File: config.mk
export PLATFORM = asap7
export DESIGN_NAME = candidate_collector
export DESIGN_NICKNAME = d
export VERILOG_FILES = /design/src/rtl/detection_pkg.sv /design/src/rtl/cand_fifo.sv /design/src/rtl/candidate_collector.sv
export SDC_FILE = /design/constraint.sdc
export NUM_CORES = 1
export LEC_CHECK = 0
export BUFFER_PORTS_ARGS = -buffer_cell BUFx2_ASAP7_75t_R
export CORE_MARGIN = 1
export CORE_UTILIZATION = 54
export CORNER = TC
export CTS_CLUSTER_SIZE = 14
export DETAILED_ROUTE_END_ITERATION = 8
export PLACE_DENSITY = 0.75
export RECOVER_POWER = 100
export SYNTH_ARGS = -nofsm -noshare
export SYNTH_HDL_FRONTEND = slang
export SYNTH_SLANG_ARGS = --single-unit
File: constraint.sdc
# times in ps, capacitances in fF
create_clock -name clk_fpga -period 400 [get_ports clk_fpga]
set_clock_uncertainty 15 [all_clocks]
set_input_delay 60 -clock clk_fpga [delete_from_list [all_inputs] [get_ports clk_fpga]]
set_output_delay 60 -clock clk_fpga [all_outputs]
set_load 0.5 [all_outputs]
File: src/rtl/detection_pkg.sv
// Shared types for the candidate collection path: coordinate width, FIFO entry and FSM state.
package detection_pkg;

    localparam int unsigned COORD_W = 12;

    typedef struct packed {
        logic [COORD_W-1:0] x;
        logic [COORD_W-1:0] y;
    } cand_t;

    typedef enum logic [1:0] {
        IDLE    = 2'd0,
        COLLECT = 2'd1,
        DRAIN   = 2'd2
    } coll_state_t;

endpackage

File: src/rtl/cand_fifo.sv
// Synchronous first-word-fall-through FIFO of cand_t entries with flush.
// Pointers carry a wrap bit so full and empty are told apart without a counter.
module cand_fifo
    import detection_pkg::*;
#(
    parameter int unsigned DEPTH = 64
) (
    input  logic  clk_i,
    input  logic  rst_ni,
    input  logic  flush_i,
    input  logic  wen_i,
    input  cand_t wdata_i,
    input  logic  ren_i,
    output cand_t rdata_o,
    output logic  full_o,
    output logic  empty_o
);

    localparam int unsigned AW    = $clog2(DEPTH);
    localparam int unsigned PTR_W = AW + 1;

    logic [PTR_W-1:0] wptr_q, wptr_d;
    logic [PTR_W-1:0] rptr_q, rptr_d;
    cand_t            mem_q [DEPTH];

    assign empty_o = (wptr_q == rptr_q);
    assign full_o  = (wptr_q[AW] != rptr_q[AW]) && (wptr_q[AW-1:0] == rptr_q[AW-1:0]);
    assign rdata_o = mem_q[rptr_q[AW-1:0]];

    always_comb begin
        wptr_d = wptr_q;
        rptr_d = rptr_q;
        if (flush_i) begin
            wptr_d = '0;
            rptr_d = '0;
        end else begin
            if (wen_i && !full_o) wptr_d = wptr_q + PTR_W'(1);
            if (ren_i && !empty_o) rptr_d = rptr_q + PTR_W'(1);
        end
    end

    always_ff @(posedge clk_i) begin
        if (!rst_ni) begin
            wptr_q <= '0;
            rptr_q <= '0;
        end else begin
            wptr_q <= wptr_d;
            rptr_q <= rptr_d;
        end
    end

    always_ff @(posedge clk_i) begin
        if (wen_i && !full_o && !flush_i) mem_q[wptr_q[AW-1:0]] <= wdata_i;
    end

endmodule

File: src/rtl/candidate_collector.sv
// Captures classifier hits of one frame into a FIFO, then drains them with valid/ready.
// Optional CANDIDATE_COLLECTOR_DEDUP_EN discards a hit equal to the last written entry.
module candidate_collector
    import detection_pkg::*;
#(
    parameter int unsigned DATA_WIDTH_12 = 12,
    parameter int unsigned FIFO_DEPTH    = 64,
    parameter int unsigned CNT_WIDTH     = 8
) (
    input  logic                     clk_fpga,
    input  logic                     reset_fpga,
    input  logic                     i_frame_start,
    input  logic                     i_frame_end,
    input  logic                     i_is_candidate,
    input  logic [DATA_WIDTH_12-1:0] i_xcoord,
    input  logic [DATA_WIDTH_12-1:0] i_ycoord,
    output logic                     o_valid,
    input  logic                     i_ready,
    output logic [DATA_WIDTH_12-1:0] o_xcoord,
    output logic [DATA_WIDTH_12-1:0] o_ycoord,
    output logic [CNT_WIDTH-1:0]     o_hit_count,
    output logic [CNT_WIDTH-1:0]     o_drop_count,
    output logic                     o_overflow,
    output logic                     o_frame_done,
    output logic                     o_busy
);

    localparam logic [CNT_WIDTH-1:0] CNT_MAX = '1;

    coll_state_t          state_q, state_d;
    logic [CNT_WIDTH-1:0] hit_cnt_q, hit_cnt_d;
    logic [CNT_WIDTH-1:0] drop_cnt_q, drop_cnt_d;
    logic                 ovf_q, ovf_d;
    cand_t                hit, head;
    logic                 fifo_full, fifo_empty, fifo_wen, fifo_ren;
    logic                 is_dup, drop;

    assign hit = '{x: i_xcoord, y: i_ycoord};

`ifdef CANDIDATE_COLLECTOR_DEDUP_EN
    cand_t last_q, last_d;
    logic  last_vld_q, last_vld_d;

    always_comb begin
        last_d     = last_q;
        last_vld_d = last_vld_q;
        if (i_frame_start) begin
            last_d     = '0;
            last_vld_d = 1'b0;
        end else if (fifo_wen) begin
            last_d     = hit;
            last_vld_d = 1'b1;
        end
    end

    always_ff @(posedge clk_fpga) begin
        if (!reset_fpga) begin
            last_q     <= '0;
            last_vld_q <= 1'b0;
        end else begin
            last_q     <= last_d;
            last_vld_q <= last_vld_d;
        end
    end

    assign is_dup = last_vld_q && (last_q == hit);
`else
    assign is_dup = 1'b0;
`endif

    // i_frame_start outranks everything, including a same-cycle hit or transfer.
    assign fifo_wen = !i_frame_start && i_is_candidate && !is_dup
                      && (state_q == COLLECT) && !fifo_full;
    assign drop     = !i_frame_start && i_is_candidate && !is_dup
                      && !((state_q == COLLECT) && !fifo_full);
    assign fifo_ren = o_valid && i_ready;

    cand_fifo #(
        .DEPTH (FIFO_DEPTH)
    ) u_fifo (
        .clk_i   (clk_fpga),
        .rst_ni  (reset_fpga),
        .flush_i (i_frame_start),
        .wen_i   (fifo_wen),
        .wdata_i (hit),
        .ren_i   (fifo_ren),
        .rdata_o (head),
        .full_o  (fifo_full),
        .empty_o (fifo_empty)
    );

    always_ff @(posedge clk_fpga) begin
        if (!reset_fpga) state_q <= IDLE;
        else             state_q <= state_d;
    end

    always_comb begin
        state_d = state_q;
        if (i_frame_start) begin
            state_d = COLLECT;
        end else begin
            case (state_q)
                COLLECT: if (i_frame_end) state_d = DRAIN;
                DRAIN:   if (fifo_empty) state_d = IDLE;
                default: state_d = state_q;
            endcase
        end
    end

    always_comb begin
        o_valid      = (state_q == DRAIN) && !fifo_empty;
        o_frame_done = (state_q == DRAIN) && fifo_empty && !i_frame_start;
        o_busy       = (state_q != IDLE);
    end

    always_comb begin
        hit_cnt_d  = hit_cnt_q;
        drop_cnt_d = drop_cnt_q;
        ovf_d      = ovf_q;
        if (i_frame_start) begin
            hit_cnt_d  = '0;
            drop_cnt_d = '0;
            ovf_d      = 1'b0;
        end else begin
            if (fifo_wen && hit_cnt_q != CNT_MAX) hit_cnt_d = hit_cnt_q + CNT_WIDTH'(1);
            if (drop) begin
                ovf_d = 1'b1;
                if (drop_cnt_q != CNT_MAX) drop_cnt_d = drop_cnt_q + CNT_WIDTH'(1);
            end
        end
    end

    always_ff @(posedge clk_fpga) begin
        if (!reset_fpga) begin
            hit_cnt_q  <= '0;
            drop_cnt_q <= '0;
            ovf_q      <= 1'b0;
        end else begin
            hit_cnt_q  <= hit_cnt_d;
            drop_cnt_q <= drop_cnt_d;
            ovf_q      <= ovf_d;
        end
    end

    // Coordinates are forced to zero whenever no entry is presented.
    assign o_xcoord     = o_valid ? head.x : '0;
    assign o_ycoord     = o_valid ? head.y : '0;
    assign o_hit_count  = hit_cnt_q;
    assign o_drop_count = drop_cnt_q;
    assign o_overflow   = ovf_q;

endmodule

==> out/results.txt, run 1 <==
outcome -> finished, violations left
failing checks -> negative setup slack
commonest non-fill, non-tap cells in the layout -> NAND2x1 (2137), DFFHQNx1 (1573), AO21x1 (649)
Hold Crit Class -> in2reg
crit end category -> primary output
sequential share of the synthesized area -> 43.2%
Tcrit/Tclk final -> 148%
startpoint types -> flip-flop
Final Hold Viols -> 0
pwr dens -> 8940 nW/um2
unrepaired setup endpoints after global routing -> true
R2R Setup Slk -> -58 ps
Net count, final -> 8178
main flop type after synthesis -> DFFHQNx1
GP Congestion -> 0.610
Pwr Total -> 0.0103 W
drt first pass iters -> 4
total wire length -> 26800 um
Placed Cells -> 8329
pre-CTS WS -> -95.9 ps
Rows -> 164
Worst EP required -> 325 ps
Avg Inst Size Synth -> 0.132 um2
Static Leakage -> 1290 nW
Final Hold Slack -> 16.1 ps
flops & latches, synth -> 1575
Die ar. -> 2150 um2
wire per inst -> 3.12 um
largest fanout on the critical path -> 41
Max H-tree Level -> 4
Area growth syn-to-layout -> 8.79%
Worst-Skew Late Latency -> 114 ps
Initial DRC Count -> 1825
area post-placement -> 1080 um2
r2r startpoint -> u_fifo.wptr_q[2]$_SDFFE_PP0P_
CTS tree -> done
DR vias/cell -> 8.63
die width -> 46.4 um
highest clock rate -> 1.68 GHz
largest net degree at the start of global routing -> 65
Vias -> 74100
num ports -> 74
initial core utilization -> 54.2%
Total GRT Usage -> 14.3%
root buf cell -> BUFx16f
relative slew slack -> 29.0%
syn nets -> 8093
Arr. time, crit path -> 519 ps
cell area after layout -> 1160 um2
worst hold start -> i_xcoord[5]
MaxCap Viol Count -> 0
cells after synthesis -> 8063
first-pass GRT wire length -> 38200 um
worst slew pin tran -> 227 ps
FFs w/ async S/R, synth -> 0%
HPWL after detailed placement -> 18000 um
total clock sinks -> 1575
commonest non-fill, non-tap cell in the layout -> NAND2x1
antenna cells -> 0
clk slew on worst S/H paths -> 13 ps
fin cells -> 8587
critical path type -> reg2out
Detail Route Antenna Nets -> 0
Synth Warn # -> 1
Port Buf Inserts -> 73
Core Region -> 1960 um2
clock buffer count from CTS -> 130
Final Critical Period -> 594 ps
grt ovf -> 0
fraction of layout instances using a drive strength above 1 -> 26.0%
clk buf depth -> 3
Slew Viols, Final -> 0
Unique masters post-synth -> 39
DRC viols -> 0
VDD IR max -> 5940 uV
vias in the first global route -> 64000
setup violators final -> 1108
Mapped Area -> 1060 um2
layout filler cell count -> 9195
DIE HEIGHT -> 46.4 um
final setup margin -> -194 ps
[critical path, stage by stage (launching register included)]
cell	delay, ps
DFFHQNx2	69
INVx2	14
AND2x4	25
BUFx12f	21
AO33x2	76
OA21x2	32
OR5x1	54
OA211x2	50
BUFx3	22
[flip-flops by register name, indices dropped and copies added (netlist names), named ones only]
name	count
o_drop_count	8
state_q	2
u_fifo.rptr_q	7
o_overflow	1
u_fifo.wptr_q	7
u_fifo.mem_q	1536
o_hit_count	8
[logic make-up after synthesis]
logic type	share of synthesized area [%]
buf+inv	7.74
simple gates	26.4
xor+xnor	0.241
compound gates	22.5
flops	43.2
[area by class of cell]
cell class	count	area, um2	area share [%]
Clock buffer	148	59.5	5.14
Clock inverter	12	2.71	0.234
Inverter	314	14.2	1.23
Multi-Input combinational cell	5382	523	45.2
Sequential cell	1575	459	39.7
Tap cell	411	12.0	1.04
Timing Repair Buffer	743	85.8	7.42
Timing Repair inverter	2	0.539	0.0466
[Yosys cell counts, drive strengths merged, types with 30 or more instances]
master	instances	area [um2]
AND4	62	6.39
OR4	137	14.0
OA21	584	59.6
BUF	794	68.5
INV	314	13.8
AO33	245	35.7
AND3	62	5.88
NAND2	2141	187
DFFHQN	1575	459
OAI21	422	49.2
OR3	45	3.94
OA211	283	33.0
AND2	31	2.71
OR5	30	3.50
AO21	650	56.9
NOR2	619	54.2
[path summary, 6_finish.rpt]
path | end | cells past startpoint
worst max-delay path | o_ycoord[0] | 8
worst min-delay path | u_fifo.mem_q[63][17]$_DFFE_PP_ | 4
worst max register to register | u_fifo.mem_q[38][9]$_DFFE_PP_ | 8
worst min register to register | u_fifo.mem_q[50][15]$_DFFE_PP_ | 1
[power by group]
group          internal, W  total [W]  switching (W)
registers          0.00475    0.00480      0.0000463
clock network      0.00340    0.00520        0.00180
logic             0.000147   0.000343       0.000195
total              0.00829     0.0103        0.00204
[timing repair]
action / CTS / global route
endpoints found under the setup margin: 35 / 472
resized for setup: 60 / 110
endpoints found under the hold margin: 231 / 0
hold buffers: 46 / 0
gates cloned: 3 / 22
setup buffers: 6 / 22
pin swaps: 9 / 32
[per-layer routing]
layer | part of all wire, % | vias up | wire (um) | GRT usage [%]
M7 | 0 | - | 0 | 0
M6 | 0.18 | 0 | 49 | 0.0888
M5 | 2.1 | 26 | 556 | 2.19
M4 | 16 | 510 | 4280 | 5.18
M3 | 46 | 5477 | 12400 | 27.8
M2 | 35 | 40900 | 9510 | 34.6
M1 | - | 27200 | - | -
[through the flow]
stage / TNS [ps] / util, %
2_1_floorplan: 0 / -
3_3_place_gp: -1966 / 55.0
3_5_place_dp: -2107 / 55.0
4_1_cts: -4759 / 58.6
5_1_grt: -34617 / 58.9
6_report: -24391 / 58.9
Power figures use the tool's default switching activity.
==> inputs of run 2 (changes only) <==
--- a/config.mk
+++ b/config.mk
@@ -5,6 +5,7 @@
 export SDC_FILE = /design/constraint.sdc
 export NUM_CORES = 1
 export LEC_CHECK = 0
+export ABC_AREA = 1
 export BUFFER_PORTS_ARGS = -buffer_cell BUFx2_ASAP7_75t_R
 export CORE_MARGIN = 1
 export CORE_UTILIZATION = 54
==> run 2 against run 1 <==
The flow finishes with violations (max-slew violations, negative setup slack); combinational power grew 27%; synthesized cell count up 46%; synthesized area is 41% higher; first-iteration DRC count shrank 9.4%; flip-flop and latch count stayed put; clock power rose by 2%; worst setup slack gained 33 ps; non-clock buffer count rose by 536; utilization is 2.1 points higher; critical path depth grew 3; sequential share of layout area is 12 points lower; hold slack got worse by 1.1 ps.
==> out/results.txt, run 2 <==
Sw Ratio -> 20.7% (+0.97 points)
CTS tree -> done
drt first pass iters -> 7 (+3)
clk buf depth -> 4 (+1)
CP max stage cell -> DFFHQNx3
first-pass GRT wire length -> 59200 um (+55%)
Detail Route Antenna Nets -> 0 (unchanged)
Static Leakage -> 1780 nW (+38%)
num ports -> 74 (unchanged)
synth cell count leaders -> OAI21x1 (2566), INVx1 (1576), DFFHQNx1 (1575), NAND2x1 (1544), NAND3x1 (1511)
unrepaired setup endpoints after global routing -> true
commonest non-fill, non-tap cell in the layout -> OAI21x1
setup violators final -> 1513 (+37%)
max FFs per register -> 1536 (unchanged)
Clk pwr share -> 50.5% (+0.2 points)
largest fanout on the critical path -> 36 (-12%)
syn nets -> 11800 (+46%)
WHS Path Cells -> 4 (unchanged)
root buf cell -> BUFx16f
cell taking the most area after synthesis -> DFFHQNx1
post-synth top area share -> 30.6% (-13 points)
initial core utilization -> 54.4% (+0.28 points)
pwr dens -> 6240 nW/um2 (-30%)
Final Hold Slack -> 15.0 ps (-1.08 ps)
Rows -> 194 (+18%)
Comb power frac -> 4.2% (+0.9 points)
final setup margin -> -161 ps (+33.0 ps)
Tcrit/Tclk final -> 140% (-8.2 points)
Net count, final -> 12100 (+47%)
Port Buf Inserts -> 73 (unchanged)
DIE HEIGHT -> 54.7 um (+18%)
main flop type after synthesis -> DFFHQNx1
startpoint types -> flip-flop
highest clock rate -> 1.78 GHz (+5.9%)
Die ar. -> 3000 um2 (+39%)
Vias -> 108000 (+46%)
Max H-tree Level -> 4 (unchanged)
GP Congestion -> 0.597 (-2.3%)
r2r startpoint -> u_fifo.wptr_q[1]$_SDFFE_PP0P_
Core Region -> 2760 um2 (+40%)
commonest non-fill, non-tap cells in the layout -> OAI21x1 (2566), DFFHQNx1 (1569), INVx1 (1562)
worst slew pin tran -> 325 ps (+97.7 ps)
outcome -> finished, violations left
multi-input logic area -> 882 um2 (+69%)
HPWL after detailed placement -> 25200 um (+40%)
DR vias/cell -> 8.57 (-0.69%)
VDD IR max -> 4300 uV (-28%)
Worst-Skew Late Latency -> 125 ps (+11 ps)
total clock sinks -> 1575 (unchanged)
clock buffer count from CTS -> 138 (+6.2%)
FF-to-FF End -> u_fifo.mem_q[34][0]$_DFFE_PP_
Mapped Area -> 1500 um2 (+41%)
register area -> 459 um2 (about the same)
Hold Crit Class -> in2reg
CP peak stage delay -> 74 ps (about the same)
Initial DRC Count -> 1654 (-9.4%)
most common cell in the netlist -> OAI21x1
sequential power share -> 45.3% (-1.1 points)
cell area after layout -> 1680 um2 (+45%)
P_int -> 0.00832 W (+0.30%)
crit end category -> primary output
area post-placement -> 1540 um2 (+43%)
Final Critical Period -> 561 ps (-33.0 ps)
critical path type -> reg2out
most area-consuming cells after synthesis -> DFFHQNx1 (31%), OAI21x1 (20%), NAND3x1 (16%)
clk slew on worst S/H paths -> 13 ps (about the same)
layout filler cell count -> 12600 (+37%)
Area growth syn-to-layout -> 12.1%
critical path endpoint -> o_xcoord[9]
Slew Viols, Final -> 8 (+8)
R2R cell count -> 14 (+6)
relative slew slack -> -1.48% (-31 points)
MaxCap Viol Count -> 0 (unchanged)
grt ovf -> 0 (unchanged)
FFs w/ async S/R, synth -> 0% (unchanged)
fraction of layout instances using a drive strength above 1 -> 13.0% (-13 points)
antenna cells -> 0 (unchanged)
largest net degree at the start of global routing -> 69 (+6.2%)
failing checks -> max-slew violations, negative setup slack
sequential share of the synthesized area -> 30.6% (-13 points)
Arr. time, crit path -> 486 ps (-33 ps)
Unique masters post-synth -> 26 (-33%)
Total GRT Usage -> 15.8% (+1.6 points)
die width -> 54.7 um (+18%)
Avg Inst Size Synth -> 0.127 um2 (-3.5%)
Switch Pwr -> 0.00218 W (+6.5%)
flops & latches, synth -> 1575 (unchanged)
Worst EP required -> 325 ps (about the same)
vias in the first global route -> 96800 (+51%)
worst-path cell chain -> BUFx3, BUFx12f, BUFx10, NOR2x1, AOI211x1, NOR2x1, OAI21x1, AOI21x1, OAI21x1, AOI21x1, BUFx3
wire per inst -> 3.27 um (+4.8%)
Final Hold Viols -> 0 (unchanged)
total wire length -> 41300 um (+54%)
Synth Warn # -> 1 (unchanged)
R2R Setup Slk -> -57 ps (about the same)
cells after synthesis -> 11800 (+46%)
DRC viols -> 0 (unchanged)
[run 2: cell types whose count changed in the layout (fill, tap and decap cells not counted), moves of 165 or more]
cell      previous run  this run
AOI211x1             5       350
BUFx6f             212       377
BUFx12f             38       234
OA211x2            283         0
OA21x2             584         8
AOI21x1              5       188
NAND2x1           2137      1539
INVx1              310      1562
AO21x1             649        49
NOR2x1             618      1162
OAI21x1            422      2566
AO33x2             245         0
NAND3x1              1      1471
[run 2: cells by family after synthesis]
| logic type | synth area share (%) |
|---|---|
| AO/OA/AOI/OAI | 25.8 |
| AND/OR/NAND/NOR | 32.2 |
| XOR/XNOR | 0.278 |
| flip-flops | 30.6 |
| buffers and inverters | 11.1 |
[run 2: power groups by stage]
stage,sequential (W),combinational (W),clock (W)
global placement,0.00489,0.000376,0
global route,0.00475,0.000449,0.00543
finish,0.00476,0.000437,0.00530
CTS,0.00476,0.000419,0.00528
floorplan,0.00489,0.000327,0
detailed placement,0.00489,0.000380,0
[run 2: timing repair]
action / 4_1_cts / 5_1_grt
gates cloned: 77 / 32
hold endpoints to repair: 382 / 0
setup endpoints to repair: 850 / 1527
gates resized for setup: 465 / 223
hold buffers: 78 / 0
setup buffers: 87 / 78
pin swaps: 75 / 116
[run 2: through the flow]
step                      setup slack [ps]  TNS [ps]  util [%]  power, W  cells
after floorplan                       32.1         0         -   0.00522  11800
after global routing                  -167    -35435      61.0    0.0106  12600
after global placement               -21.3      -469      56.0   0.00527  12100
after detailed placement             -18.3     -1727      56.0   0.00527  12100
final                                 -161    -32301      61.0    0.0105  12600
after CTS                             -162    -11779      60.1    0.0105  12500
[run 2: layer usage]
layer / vias to the layer above / global-route usage (%) / routed length, um / part of all wire (%)
M5: 16 / 3.07 / 1200 / 2.9
M2: 60900 / 36.1 / 13200 / 32
M4: 763 / 4.08 / 6050 / 15
M3: 8425 / 33.5 / 20800 / 50
M7: - / 0.0292 / 2 / 0.0048
M1: 38100 / - / - / -
M6: 4 / 0.0265 / 9 / 0.022
[run 2: worst min-delay path by stage]
stage                                         from                        endpoint  slack [ps]
global placement    u_fifo.mem_q[62][13]$_DFFE_PP_  u_fifo.mem_q[62][13]$_DFFE_PP_          48
finish                                 i_ycoord[2]   u_fifo.mem_q[28][2]$_DFFE_PP_          15
CTS                                     reset_fpga         state_q[0]$_SDFFE_PN0P_         0.1
detailed placement   u_fifo.mem_q[46][1]$_DFFE_PP_   u_fifo.mem_q[46][1]$_DFFE_PP_          48
global route                           i_ycoord[2]   u_fifo.mem_q[28][2]$_DFFE_PP_          11
floorplan            u_fifo.mem_q[10][0]$_DFFE_PP_   u_fifo.mem_q[10][0]$_DFFE_PP_          47
[run 2: layout make-up]
cell class / count / area share, %
multi-input cells: 7451 / 52.4
repair buffers: 1279 / 11.5
clock inverters: 3 / 0.0243
clock buffers: 160 / 3.63
well taps: 584 / 1.01
flip-flops and latches: 1575 / 27.3
inverters: 1577 / 4.13
[run 2: critical path, delay by kind of cell, from the launching register on]
kind | cells | cell delay, ps
AO/OA/AOI/OAI | 5 | 93
buffers and inverters | 4 | 108
flip-flops | 1 | 74
AND/OR/NAND/NOR | 2 | 44
